$ cat src/rtl/riscv_fetch_queue.sv
// rtl/riscv_fetch_queue.sv - fetch PC, single-outstanding imem request and in-order fetch FIFO.
// Build option IFQ_BYPASS_EN: an acknowledged word reaches decode in the same cycle when the queue is empty.
module riscv_fetch_queue #(
    parameter int              XLEN     = 32,
    parameter int              DEPTH    = 2,
    parameter logic [XLEN-1:0] RESET_PC = '0
) (
    input  logic                    clk,
    input  logic                    rst,
    output logic                    imem_req,
    output logic [XLEN-1:0]         imem_addr,
    input  logic                    imem_ack,
    input  logic [31:0]             imem_rdata,
    input  logic                    redirect_valid,
    input  logic [XLEN-1:0]         redirect_pc,
    output logic                    id_valid,
    input  logic                    id_ready,
    output logic [31:0]             id_instr,
    output logic [XLEN-1:0]         id_pc,
    output logic [$clog2(DEPTH):0]  q_count
);

    localparam int AW = $clog2(DEPTH);
    localparam int CW = AW + 1;

    typedef enum logic {FETCH, DROP} state_t;

    state_t          state, state_nxt;
    logic [XLEN-1:0] fetch_pc, fetch_pc_nxt;
    logic [XLEN-1:0] saved_pc, saved_pc_nxt;
    logic [AW-1:0]   wr_ptr, rd_ptr;
    logic [CW-1:0]   count;
    logic [31:0]     mem_instr [DEPTH];
    logic [XLEN-1:0] mem_pc    [DEPTH];

    logic            q_valid;
    logic            push, pop, flush;
    logic [XLEN-1:0] target;

    assign q_valid  = (count != '0);
    assign target   = redirect_pc & ~XLEN'(3);
    // fetch_pc is left untouched on entry to DROP, so it is still the pending address
    assign imem_addr = fetch_pc;
    assign imem_req  = rst && ((state == DROP) || (count < CW'(DEPTH)));

`ifdef IFQ_BYPASS_EN
    logic byp;
    assign byp      = rst && (state == FETCH) && !q_valid && imem_ack && !redirect_valid;
    assign id_valid = q_valid || byp;
    assign id_instr = q_valid ? mem_instr[rd_ptr] : (byp ? imem_rdata : '0);
    assign id_pc    = q_valid ? mem_pc[rd_ptr]    : (byp ? fetch_pc   : '0);
`else
    assign id_valid = q_valid;
    assign id_instr = q_valid ? mem_instr[rd_ptr] : '0;
    assign id_pc    = q_valid ? mem_pc[rd_ptr]    : '0;
`endif
    assign q_count  = count;

    always_comb begin
        state_nxt    = state;
        fetch_pc_nxt = fetch_pc;
        saved_pc_nxt = saved_pc;
        push         = 1'b0;
        pop          = 1'b0;
        flush        = 1'b0;
        if (redirect_valid) begin
            flush = 1'b1;
            if (state == FETCH) begin
                if (imem_req && !imem_ack) begin
                    saved_pc_nxt = target;
                    state_nxt    = DROP;
                end else begin
                    fetch_pc_nxt = target;
                end
            end else begin
                saved_pc_nxt = target;
                if (imem_ack) begin
                    state_nxt    = FETCH;
                    fetch_pc_nxt = target;
                end
            end
        end else begin
            pop = q_valid && id_ready;
            if (state == FETCH) begin
                if (imem_req && imem_ack) begin
                    push         = 1'b1;
                    fetch_pc_nxt = fetch_pc + XLEN'(4);
                end
            end else if (imem_ack) begin
                state_nxt    = FETCH;
                fetch_pc_nxt = saved_pc;
            end
        end
`ifdef IFQ_BYPASS_EN
        // word consumed directly by decode never occupies a queue slot
        if (byp && id_ready) begin
            push = 1'b0;
        end
`endif
    end

    always_ff @(posedge clk or negedge rst) begin
        if (!rst) begin
            state    <= FETCH;
            fetch_pc <= RESET_PC;
            saved_pc <= RESET_PC;
            wr_ptr   <= '0;
            rd_ptr   <= '0;
            count    <= '0;
        end else begin
            state    <= state_nxt;
            fetch_pc <= fetch_pc_nxt;
            saved_pc <= saved_pc_nxt;
            if (flush) begin
                wr_ptr <= '0;
                rd_ptr <= '0;
                count  <= '0;
            end else begin
                if (push) begin
                    wr_ptr <= wr_ptr + AW'(1);
                end
                if (pop) begin
                    rd_ptr <= rd_ptr + AW'(1);
                end
                count <= count + CW'(push) - CW'(pop);
            end
        end
    end

    always_ff @(posedge clk) begin
        if (push) begin
            mem_instr[wr_ptr] <= imem_rdata;
            mem_pc[wr_ptr]    <= fetch_pc;
        end
    end

endmodule

$ cat config.mk
export PLATFORM = asap7
export DESIGN_NAME = riscv_fetch_queue
export DESIGN_NICKNAME = d
export VERILOG_FILES = /design/src/rtl/riscv_fetch_queue.sv
export SDC_FILE = /design/constraint.sdc
export NUM_CORES = 1
export LEC_CHECK = 0
export BUFFER_PORTS_ARGS = -buffer_cell BUFx2_ASAP7_75t_R
export CAP_MARGIN = 20
export CORE_MARGIN = 1
export CORE_UTILIZATION = 25
export CORNER = BC
export DETAILED_ROUTE_END_ITERATION = 6
export GPL_TIMING_DRIVEN = 0
export HOLD_SLACK_MARGIN = 3.0
export PLACE_DENSITY = 0.41
export SLEW_MARGIN = 20
export SYNTH_ARGS = -nofsm -noshare
export SYNTH_HDL_FRONTEND = slang
export SYNTH_SLANG_ARGS = --single-unit
$ cat constraint.sdc
# times in ps, capacitances in fF
create_clock -name clk -period 450 [get_ports clk]
set_input_delay 45 -clock clk [delete_from_list [all_inputs] [get_ports clk]]
set_output_delay 45 -clock clk [all_outputs]
set_load 10 [all_outputs]
-- Word-level counts from Yosys, hierarchy flattened
Memory sizes are Yosys's and may differ from the RTL's.
Cells that the tools add are included.
- register bits after elaboration: 69
- RAM bits: 128
- bits of input ports: 69
- logic and storage cells: 57
- memories kept: 2
- add/sub/neg operators: 5
- order comparisons: 1
- equal/unequal tests: 2
- muxes and demuxes: 28
- reductions and logical operators: 13
- memories (memory ; depth ; bits a word ; read ports ; clocked after memory_dff ; write ports ; RTL line ; RTL):
    mem_instr ; 2 ; 32 ; 1 ; 0 ; 1 ; 33 ; logic [31:0] mem_instr [DEPTH];
    mem_pc ; 2 ; 32 ; 1 ; 0 ; 1 ; 34 ; logic [XLEN-1:0] mem_pc [DEPTH];
- operators by type and width (kind ; count):
    two-way mux 32 bit ; 11
    adder 32 x 3 -> 32 bit (second input constant) ; 1
    two-way mux 1 bit ; 16
    nonzero test 2 bit ; 4
    logical AND 1 bit ; 4
    inequality test 3 bit (second input constant) ; 1
    AND reduction 3 bit ; 1
    nonzero test 3 bit ; 1
    adder 1 bit (second input constant) ; 2
    adder 2 x 1 -> 2 bit ; 1
    < comparator 2 bit (second input constant) ; 1
    two-way mux 2 bit ; 1
    inequality test 2 bit (second input constant) ; 1
    AND reduction 2 bit ; 1
    subtractor 2 x 1 -> 2 bit ; 1
    zero test 1 bit ; 1
    logical OR 1 bit ; 1

-- Longest topological paths before layout
Gate-level depths: netlist of the first run.
- depth after elaboration: 10
- depth in mapped cells: 8

-- Worst setup path before layout of the first run
No wires, ideal clock.
- kind: reg2reg
- start: register count[1] (netlist: q_count[1])
- end: register fetch_pc[14] (netlist: imem_addr[14])
- setup time: 14.8 ps
- data arrival time: 218.3 ps
- required time: 435.2 ps
- path slack: 217.0 ps
- cell stages (with the launch flop): 8
- clock period less this slack: 233.0 ps
- path through: DFFASRHQNx1 > INVx1 > OA211x2 > AO21x1 > BUFx2 > BUFx3 > NAND2x1 > OA211x2
- cells in the longest elaborated chain, start to end: 6
- elaborated cells on any way between the ends: 8
- RTL lines (element ; RTL line ; RTL):
    from (decl) ; 32 ; logic [CW-1:0] count;
    from (signal assigned) ; 125 ; count <= count + CW'(push) - CW'(pop);
    < comparator 2 bit * ; 44 ; assign imem_req = rst && ((state == DROP) || (count < CW'(DEPTH)));
    logical OR 1 bit * ; 44 ;
    logical AND 1 bit * ; 44 ;
    logical AND 1 bit, on equally long branches ; 69, 85 ;
    inequality test 3 bit (no line) / nonzero test 3 bit (equally long branches) ; n/a ;
    AND reduction 3 bit (no line) * ; n/a ;
    to (signal assigned) ; 112 ; fetch_pc <= fetch_pc_nxt;
    to (decl) ; 29 ; logic [XLEN-1:0] fetch_pc, fetch_pc_nxt;
Every way passes the cells marked *; elsewhere a longest branch is shown, timed or not.
A chain may end at the register's enable or synchronous reset.

-- Final worst setup path of the first run
- start: register count[1] (netlist: q_count[1])
- end: output id_pc[8]
- cells in the longest elaborated chain, start to end: 2
- RTL lines (element ; RTL line ; RTL):
    nonzero test 2 bit ; 40 ; assign q_valid = (count != '0);
    two-way mux 32 bit ; 55 ; assign id_pc = q_valid ? mem_pc[rd_ptr] : '0;
    to (decl) ; 19 ; output logic [XLEN-1:0] id_pc,
Every way passes these cells.

==> results.md, run 1 <==
* Rows at 87
* Total grt overflow at 0
* Final hold vios at 0
* Number of global-route vias before repair at 9,866
* #FFs+latches synth at 189
* Leakage at 99.3 nW
* R2r endpoint: imem_addr[26]
* Post-Route Skew at 6.91 ps
* Cts hold-fix bufs at 68
* Final Critical Period at 300 ps
* Placer Congestion at 0.555
* Share of layout cells above drive strength 1 at 0.403
* Routed Wire Length at 4270 um
* Area growth syn-to-layout at 25.3%
* Total power at 2.46 mW
* Reg clk slew, reported paths at 13 ps
* Core ar. at 553 um2
* Multi-input gate area at 66.4 um2
* CP endpoint: id_pc[8]
* Root Buffer: BUFx8
* Setup TNS at 0 ps
* Num CTS Buffers at 17
* R2R depth at 7
* Post-route antenna net violation count at 0
* Register area at 60.8 um2
* I/O pin cnt at 169
* Worst setup path class: flip-flop to output pin
* RSZ-0062 raised after global routing: false
* Router iterations before antenna repair at 4
* Post-CTS sizing at 0
* Register area share after synthesis at 0.437
* Antenna diodes at 0
* Clk sinks at 189
* Cell Pwr Density at 14,100 nW/um2
* Setup bufs post-CTS at 0
* Number of port buffers at 162
* R2r startpoint: q_count[1]
* Mapped Avg Cell Area at 0.130 um2
* CP Launch Type: flip-flop
* Final worst setup slack at 150 ps
* Mapped Cells at 1,068
* Synth cell types at 37
* Cell area after synthesis at 139 um2
* Worst Setup End Kind: output pin
* Max cap viols at 0
* Hold Path Class: primary input to flip-flop
* DIE AREA at 655 um2
* FMAX at 3.34 GHz
* Largest net degree at the start of global routing at 71
* Critical Path AT at 255 ps
* Fillers at 2,684
* DR vias/cell at 7.00
* Worst slack, placed at 106 ps
* Final nets at 1,466
* Routed via count at 11,100
* DP Area at 159 um2
* Clock Latency Late Sink at 64 ps
* Slew @ Worst Pin at 60.8 ps
* Starting density of the core at 0.252
* DR iter-0 viols at 139
* Global Route Usage Sum at 0.0789
* Die Wd at 25.6 um
* Status: finished, final reports clean
* Finished Cell Area at 174 um2
* Synth warnings at 1
* CTS tree: done
* Pins Over Slew Limit at 0
* WL/cell at 2.69 um
* Height of the chip at 25.6 um
* CP required at 405 ps
* Hpwl dp at 3100 um
* Critical-path maximum fanout at 10
* DRC at 0
* Setup violators final at 0
* Peak VDD IR at 0.00283 V
* Critical Path Start: q_count[1]
* Maximum clock insertion buffer count at 2
* Final Cycle Share at 0.666
* Slew HR at 0.810
* Worst R2R Setup Slack at 208 ps
* First-pass GRT wire length at 6110 um
* # H-tree levels at 4
## power by group
| part | leakage [nW] | internal, mW | switching, mW |
|---|---|---|---|
| combinational | 65.6 | 0.342 | 0.396 |
| sequential | 26.4 | 0.880 | 0.117 |
| clock | 7.30 | 0.403 | 0.324 |
| total | 99.3 | 1.63 | 0.837 |
## registers in the layout, summed over array words and instances, names as in the netlist
| signal | flops |
|---|---|
| mem_pc | 60 |
| saved_pc | 30 |
| mem_instr | 64 |
| state | 1 |
| wr_ptr | 1 |
| rd_ptr | 1 |
| imem_addr | 30 |
| q_count | 2 |
## cell type report
cell class / count / share of cell area
Clock buffer: 19 / 0.0334
Inverter: 112 / 0.0283
Buffer: 90 / 0.0398
Tie cell: 69 / 0.0173
Sequential cell: 189 / 0.349
Clock inverter: 13 / 0.0183
Multi-Input combinational cell: 675 / 0.381
Tap cell: 174 / 0.0291
Timing Repair Buffer: 243 / 0.104
## kinds of logic (layout without fill, tap and decap cells)
kind of cell,after synthesis,in the layout,synth area share
xor+xnor,6,6,0.00692
simple gates,298,298,0.192
buf+inv,202,477,0.0853
other cells,2,69,0.000629
flops,189,189,0.437
compound gates,371,371,0.278
## per-stage QoR
step | std cells | utilization | hold slack (ps)
floorplan | 1135 | - | 28.1
global placement | 1471 | 0.287 | 38.2
detailed placement | 1471 | 0.287 | 38.4
CTS | 1571 | 0.313 | 3.22
global route | 1584 | 0.315 | 3.09
finish | 1584 | 0.315 | 6.68
## synth_stat cells (all sizes together)
library cell  number  area [um2]
AO22               6       0.787
TIELO              1      0.0437
AND5               2       0.233
DFFASRHQN         65        24.6
AOI211             2       0.350
NOR3               4       0.642
TIEHI              1      0.0437
BUF               90        6.94
NOR2              70        6.12
AOI21              3       0.350
AOI221             5        1.02
OR4               14        1.44
OR2               13        1.14
AOI22              3       0.437
AO221              6       0.875
AO222              1       0.175
AND4               2       0.204
NAND2            106        9.27
AO32               4       0.467
AO21             150        13.1
INV              112        4.93
DFFHQN           124        36.2
AND2               7       0.612
OAI21             22        2.57
OR5                1       0.117
OA211             77        8.98
OR3               31        2.77
AND3              48        4.20
OA31               1       0.219
OA21              91        9.29
XNOR2              6       0.962
## worst min path at each step
| stage | startpoint | endpoint | slack, ps | cells past startpoint |
|---|---|---|---|---|
| floorplan | rst | imem_addr[10] | 28 | 0 |
| global placement | saved_pc[5] | saved_pc[5] | 38 | 1 |
| detailed placement | saved_pc[5] | saved_pc[5] | 38 | 1 |
| CTS | imem_rdata[19] | mem_instr[0][19] | 3 | 3 |
| global route | imem_rdata[9] | mem_instr[0][9] | 3 | 3 |
| finish | redirect_pc[4] | saved_pc[4] | 7 | 3 |
## per-layer routing
metal  GRT usage  vias up  routed length, um
M1             -     4217                  -
M2         0.193     6232               1880
M3         0.149      539               1960
M4        0.0278       95                334
M5        0.0163        0                 93
M6             0        0                  0
M7             0        -                  0
## worst max-delay path: stages (launching register included)
cell and delay, ps:
DFFASRHQNx1 62, NAND2x1 13, BUFx2 27, BUFx2 27
OA211x2 33, BUFx2 27
## cells in the final DEF, fill, tap and decap left out, types with 5 or more instances in the layout
master       synthesis  layout
NAND2x1            106     106
OR2x2               13      13
AND3x1              48      48
DFFASRHQNx1         65      65
INVx1              110     110
OR3x1               27      27
BUFx3                7       7
AO221x1              6       6
TIEHIx1              1      65
OA21x2              91      91
BUFx16f              0      18
AO22x1               6       6
OA211x2             77      77
BUFx2               78     320
AND2x2               7       7
OAI21x1             22      22
AO21x1             150     150
OR4x1               13      13
DFFHQNx1           124     124
NOR2x1              70      70
XNOR2x2              6       6
AOI221x1             5       5
No activity file was read; power rests on OpenSTA's default activity.
==> run 2, diff against run 1 <==
--- a/config.mk
+++ b/config.mk
@@ -13,7 +13,7 @@
 export DETAILED_ROUTE_END_ITERATION = 6
 export GPL_TIMING_DRIVEN = 0
 export HOLD_SLACK_MARGIN = 3.0
-export PLACE_DENSITY = 0.41
+export PLACE_DENSITY = 0.42
 export SLEW_MARGIN = 20
 export SYNTH_ARGS = -nofsm -noshare
 export SYNTH_HDL_FRONTEND = slang
==> constraint.sdc (replaced) <==
# times in ps, capacitances in fF
create_clock -name clk -period 250 [get_ports clk]
set_input_delay 25 -clock clk [delete_from_list [all_inputs] [get_ports clk]]
set_output_delay 25 -clock clk [all_outputs]
set_load 10 [all_outputs]
==> results.md, run 2 (same netlist as run 1, synthesis figures left out) <==
* Final Cycle Share at 0.961
* Status: finished, final reports clean (unchanged)
* Most frequent cells in the layout: BUFx2, AO21x1, DFFHQNx1 (unchanged)
* Worst setup path class: flip-flop to output pin (unchanged)
* Critical-path maximum fanout at 10 (unchanged)
* Largest regs: mem_instr x64, mem_pc x60 (unchanged)
* Hold Path Class: primary input to flip-flop (unchanged)
* Crit path top cell by count: BUFx6f (was BUFx2)
* Height of the chip at 25.6 um (unchanged)
* DR iter-0 viols at 206 (was 139)
* Slew @ Worst Pin at 137 ps (was 60.8 ps)
* Routed via count at 11,700 (was 11,100)
* Number of global-route vias before repair at 10,700 (was 9,866)
* Multi-input gate area at 66.4 um2 (unchanged)
* Slew HR at 0.571 (was 0.810)
* Post-Route Skew at 5.20 ps (was 6.91 ps)
* CP Launch Type: flip-flop (unchanged)
* CP max-delay cell: DFFASRHQNx1 (unchanged)
* DR vias/cell at 6.83 (was 7.00)
* Placer Congestion at 0.554 (was 0.555)
* Max cap viols at 0 (unchanged)
* DIE AREA at 655 um2 (unchanged)
* Cell Pwr Density at 24,600 nW/um2 (was 14,100 nW/um2)
* Rows at 87 (unchanged)
* # H-tree levels at 4 (unchanged)
* Area growth syn-to-layout at 32.4% (was 25.3%)
* Total grt overflow at 0 (unchanged)
* I/O pin cnt at 169 (unchanged)
* Fillers at 2,773 (was 2,684)
* Most common cell after layout, fill and taps aside: BUFx2 (unchanged)
* FMAX at 4.16 GHz
* Final Util at 0.333 (was 0.315)
* Routed Wire Length at 4380 um (was 4270 um)
* WP buf/inv at 4 (was 3)
* Setup violators final at 0 (unchanged)
* Setup TNS at 0 ps (unchanged)
* Inst Count DP at 1,471 (unchanged)
* Clock Latency Late Sink at 62 ps (was 64 ps)
* Critical Path AT at 215 ps (was 255 ps)
* Router iterations before antenna repair at 3 (was 4)
* WL/cell at 2.56 um (was 2.69 um)
* Die Wd at 25.6 um (unchanged)
* Register area at 60.8 um2 (unchanged)
* Crit path largest cell delay at 42 ps (was 62 ps)
* Final hold vios at 0 (unchanged)
* Final nets at 1,596 (was 1,466)
* Number of port buffers at 162 (unchanged)
* Max reg flops at 64 (unchanged)
* Leakage at 108 nW (was 99.3 nW)
* Share of layout cells above drive strength 1 at 0.453 (was 0.403)
* Final Critical Period at 240 ps
* First-pass GRT wire length at 6390 um (was 6110 um)
* Num CTS Buffers at 17 (unchanged)
* Antenna diodes at 0 (unchanged)
* Peak VDD IR at 0.00584 V (was 0.00283 V)
* Clk sinks at 189 (unchanged)
* Maximum clock insertion buffer count at 2 (unchanged)
* Largest net degree at the start of global routing at 65 (was 71)
* Hpwl dp at 3080 um (was 3100 um)
* Post-Layout Cell Count at 1,714 (was 1,584)
* Pins Over Slew Limit at 0 (unchanged)
* Root Buffer: BUFx8 (unchanged)
* Post-route antenna net violation count at 0 (unchanged)
* CTS tree: done (unchanged)
* Worst Setup End Kind: output pin (unchanged)
* RSZ-0062 raised after global routing: false (unchanged)
* Top reg by flops: mem_instr (unchanged)
* Starting density of the core at 0.252 (unchanged)
* DRC at 0 (unchanged)
* Core ar. at 553 um2 (unchanged)
* Worst path cell trace: BUFx6f, BUFx6f, BUFx3, OA211x2, BUFx2 (was NAND2x1, BUFx2, BUFx2, OA211x2, BUFx2)
* Reg clk slew, reported paths at 12 ps (was 13 ps)
* CP required at 225 ps (was 405 ps)
* Top Family by Delay on Critical Path: buffers and inverters (unchanged)
* Global Route Usage Sum at 0.0812 (was 0.0789)
* Total power at 4.54 mW (was 2.46 mW)
==> run 2: cell count changes in the layout (fill, tap and decap cells not counted), moves of 2 or more <==
cell | before | now
BUFx3 | 7 | 76
BUFx2 | 320 | 372
BUFx4f | 3 | 8
BUFx6f | 2 | 7
CKINVDCx8 | 4 | 0
BUFx12 | 0 | 2
BUFx16f | 18 | 16
CKINVDCx5p33 | 1 | 3
CKINVDCx6p67 | 3 | 1
INVx3 | 0 | 2
==> run 2: where the power goes <==
part           internal [mW]  total, mW  leakage (nW)  switching (mW)
clock                  0.759       1.30          7.25           0.541
combinational          0.703       1.44          74.2           0.740
sequential              1.58       1.80          26.4           0.212
total                   3.05       4.54           108            1.49
==> run 2: timing repair <==
item | CTS | global route
hold buffers | 205 | 4
hold endpoints to repair | 168 | 4
endpoints found under the setup margin | 126 | 109
setup buffers | 2 | 0
gates resized for setup | 49 | 45
pin swaps | 0 | 1
==> run 2: layout make-up <==
type,count,area share
repair buffers,373,0.154
multi-input cells,675,0.360
inverters,112,0.0268
clock inverters,11,0.0108
clock buffers,21,0.0341
plain buffers,90,0.0404
well taps,174,0.0275
tie cells,69,0.0164
flip-flops and latches,189,0.330
==> run 2: tightest hold or removal path, cell delays in order <==
cell and delay [ps]:
BUFx2 10, BUFx2 13, INVx1 5, AND3x1 18, AOI211x1 8
==> run 2: worst paths after layout <==
| kind | end | cells after the start | start | slack (ps) |
|---|---|---|---|---|
| hold / removal | imem_addr[26] | 5 | redirect_pc[26] | 6 |
| min in group asynchronous | saved_pc[21] | 3 | rst | 8 |
| setup / recovery | id_pc[30] | 5 | rd_ptr | 10 |
| setup reg to reg | imem_addr[14] | 8 | q_count[1] | 16 |
| hold reg to reg | saved_pc[5] | 1 | saved_pc[5] | 38 |
| max in group asynchronous | imem_addr[19] | 4 | rst | 188 |
==> run 2: stage by stage <==
stage	area (um2)	hold WS (ps)	setup WS, ps
after global routing	184	4.10	0.512
after detailed placement	159	38.5	-72.3
after CTS	183	3.21	-0.0832
final	184	6.35	9.85
after global placement	159	38.2	-72.9
after floorplan	142	8.10	17.0
==> run 2: metal layers <==
| layer | global-route usage | routed length [um] |
|---|---|---|
| M2 | 0.196 | 1920 |
| M3 | 0.156 | 2040 |
| M4 | 0.0229 | 307 |
| M5 | 0.0218 | 113 |
| M6 | 0 | 0 |
| M7 | 0 | 0 |
==> run 3, diff against run 2 <==
--- a/config.mk
+++ b/config.mk
@@ -7,14 +7,16 @@
 export LEC_CHECK = 0
 export BUFFER_PORTS_ARGS = -buffer_cell BUFx2_ASAP7_75t_R
 export CAP_MARGIN = 20
+export CELL_PAD_IN_SITES_DETAIL_PLACEMENT = 1
+export CELL_PAD_IN_SITES_GLOBAL_PLACEMENT = 2
 export CORE_MARGIN = 1
 export CORE_UTILIZATION = 25
 export CORNER = BC
 export DETAILED_ROUTE_END_ITERATION = 6
 export GPL_TIMING_DRIVEN = 0
 export HOLD_SLACK_MARGIN = 3.0
-export PLACE_DENSITY = 0.42
-export SLEW_MARGIN = 20
+export PLACE_DENSITY = 0.58
+export SLEW_MARGIN = 10
 export SYNTH_ARGS = -nofsm -noshare
 export SYNTH_HDL_FRONTEND = slang
 export SYNTH_SLANG_ARGS = --single-unit
==> results.md, run 3 (same netlist as run 1, synthesis figures left out) <==
* Worst Setup End Kind: flip-flop (was output pin)
* Antenna diodes at 0 (unchanged)
* Clock Latency Late Sink at 65 ps (was 62 ps)
* Hpwl dp at 3170 um (was 3080 um)
* Most common cell after layout, fill and taps aside: BUFx2 (unchanged)
* Core ar. at 553 um2 (unchanged)
* Largest regs: mem_instr x64, mem_pc x60 (unchanged)
* Peak VDD IR at 0.00511 V (was 0.00584 V)
* First-pass GRT wire length at 6680 um (was 6390 um)
* Area growth syn-to-layout at 33.1% (was 32.4%)
* Reg clk slew, reported paths at 12 ps (about the same)
* Hold slack at 5.83 ps (was 6.35 ps)
* WP buf/inv at 7 (was 4)
* Status: finished, final reports clean (unchanged)
* Final Cycle Share at 0.983 (was 0.961)
* Top reg by flops: mem_instr (unchanged)
* Global Route Usage Sum at 0.0858 (was 0.0812)
* Height of the chip at 25.6 um (unchanged)
* Root Buffer: BUFx8 (unchanged)
* Slew HR at 0.515 (was 0.571)
* Rows at 87 (unchanged)
* Worst R2R Setup Slack at 17 ps (was 16 ps)
* Final hold vios at 0 (unchanged)
* Worst slack, placed at -73.0 ps (was -72.3 ps)
* FMAX at 4.07 GHz (was 4.16 GHz)
* Placer Congestion at 0.548 (was 0.554)
* Routed via count at 11,800 (was 11,700)
* Slew @ Worst Pin at 155 ps (was 137 ps)
* Num CTS Buffers at 17 (unchanged)
* Hold Path Class: primary input to async pin (was primary input to flip-flop)
* DR iter-0 viols at 186 (was 206)
* CP Launch Type: primary input (was flip-flop)
* Max cap viols at 0 (unchanged)
* Post-route antenna net violation count at 0 (unchanged)
* Top Family by Delay on Critical Path: buffers and inverters (unchanged)
* Die Wd at 25.6 um (unchanged)
* Final Util at 0.335 (was 0.333)
* Final worst setup slack at 4.18 ps (was 9.85 ps)
* Total grt overflow at 0 (unchanged)
* Leakage at 110 nW (was 108 nW)
* WL/cell at 2.71 um (was 2.56 um)
* Crit path top cell by count: BUFx2 (was BUFx6f)
* Most frequent cells in the layout: BUFx2, AO21x1, DFFHQNx1 (unchanged)
* CP max-delay cell: OA211x2 (was DFFASRHQNx1)
* Max reg flops at 64 (unchanged)
* Multi-input gate area at 66.4 um2 (unchanged)
* Routed Wire Length at 4620 um (was 4380 um)
* CTS tree: done (unchanged)
* Worst path cell trace: BUFx2, BUFx2, BUFx2, BUFx4, OA211x2, OA21x2, BUFx2, BUFx3, NOR2x1, AO21x1, BUFx2 (was BUFx6f, BUFx6f, BUFx3, OA211x2, BUFx2)
* Number of global-route vias before repair at 11,200 (was 10,700)
* Number of port buffers at 162 (unchanged)
* RSZ-0062 raised after global routing: true (was false)
* Cell Pwr Density at 24,500 nW/um2 (was 24,600 nW/um2)
* Final Critical Period at 246 ps (was 240 ps)
* DIE AREA at 655 um2 (unchanged)
* Router iterations before antenna repair at 4 (was 3)
* Final nets at 1,587 (was 1,596)
* Clk sinks at 189 (unchanged)
* # H-tree levels at 4 (unchanged)
* Register area at 60.8 um2 (unchanged)
* Critical-path maximum fanout at 52 (was 10)
* Largest net degree at the start of global routing at 53 (was 65)
* Starting density of the core at 0.252 (unchanged)
* Worst setup path class: primary input to flip-flop (was flip-flop to output pin)
* DR vias/cell at 6.95 (was 6.83)
* Fillers at 3,262 (was 2,773)
* CP required at 294 ps (was 225 ps)
* Crit path largest cell delay at 58 ps (was 42 ps)
* Maximum clock insertion buffer count at 2 (unchanged)
* DRC at 0 (unchanged)
* Critical Path AT at 290 ps (was 215 ps)
* Setup violators final at 0 (unchanged)
* Share of layout cells above drive strength 1 at 0.450 (was 0.453)
* Pins Over Slew Limit at 0 (unchanged)
* I/O pin cnt at 169 (unchanged)
* Post-Route Skew at 6.57 ps (was 5.20 ps)
[run 3: cell types whose count changed in the layout (fill, tap and decap cells not counted), sizes merged]
cell	previous run	this run
BUF	484	473
CKINVDC	4	6
[run 3: worst min-delay path: stages]
cell   delay (ps)
BUFx2          10
BUFx2          11
BUFx2          11
BUFx4          31
[run 3: final timing paths]
kind / start / endpoint / depth (start not counted)
hold / removal: rst / imem_addr[23] / 4
hold reg to reg: saved_pc[5] / saved_pc[5] / 1
max in group asynchronous: rst / imem_addr[16] / 5
setup reg to reg: imem_addr[2] / imem_addr[25] / 6
setup / recovery: rst / saved_pc[10] / 11
min in group clk: redirect_pc[7] / imem_addr[7] / 5
[run 3: cell type report]
| class | count | area share |
|---|---|---|
| clock inverter | 13 | 0.0143 |
| clock buffer | 19 | 0.0314 |
| tie | 69 | 0.0163 |
| tap | 174 | 0.0274 |
| timing repair buffer | 364 | 0.154 |
| buffer | 90 | 0.0432 |
| sequential | 189 | 0.328 |
| inverter | 112 | 0.0267 |
| multi-input combinational | 675 | 0.358 |
[run 3: metrics by stage]
stage / total power [mW] / TNS, ps / area (um2) / cells
2_1_floorplan: 2.89 / 0 / 142 / 1135
3_3_place_gp: 3.13 / -10658 / 159 / 1471
3_5_place_dp: 3.13 / -10693 / 159 / 1471
4_1_cts: 4.55 / 0 / 183 / 1703
5_1_grt: 4.68 / -80.7 / 185 / 1705
6_report: 4.53 / 0 / 185 / 1705
[run 3: power by group]
part / internal (mW) / switching [mW]
registers: 1.58 / 0.212
clock network: 0.717 / 0.567
logic: 0.708 / 0.744
total: 3.01 / 1.52
[run 3: what timing repair did]
| item | 4_1_cts | 5_1_grt |
|---|---|---|
| pin swaps | 0 | 1 |
| endpoints found under the hold margin | 182 | 0 |
| cloned | 0 | 2 |
| setup buffers | 2 | 0 |
| endpoints found under the setup margin | 85 | 90 |
| hold buffers | 198 | 0 |
| resized for setup | 66 | 65 |
[run 3: layer usage]
layer  GRT usage  routed length (um)  vias up
M6             0                   0        0
M4        0.0276                 304      116
M3         0.169                2180      524
M5        0.0191                 113        0
M1             -                   -     4459
M7             0                   0        -
M2         0.203                2030     6743
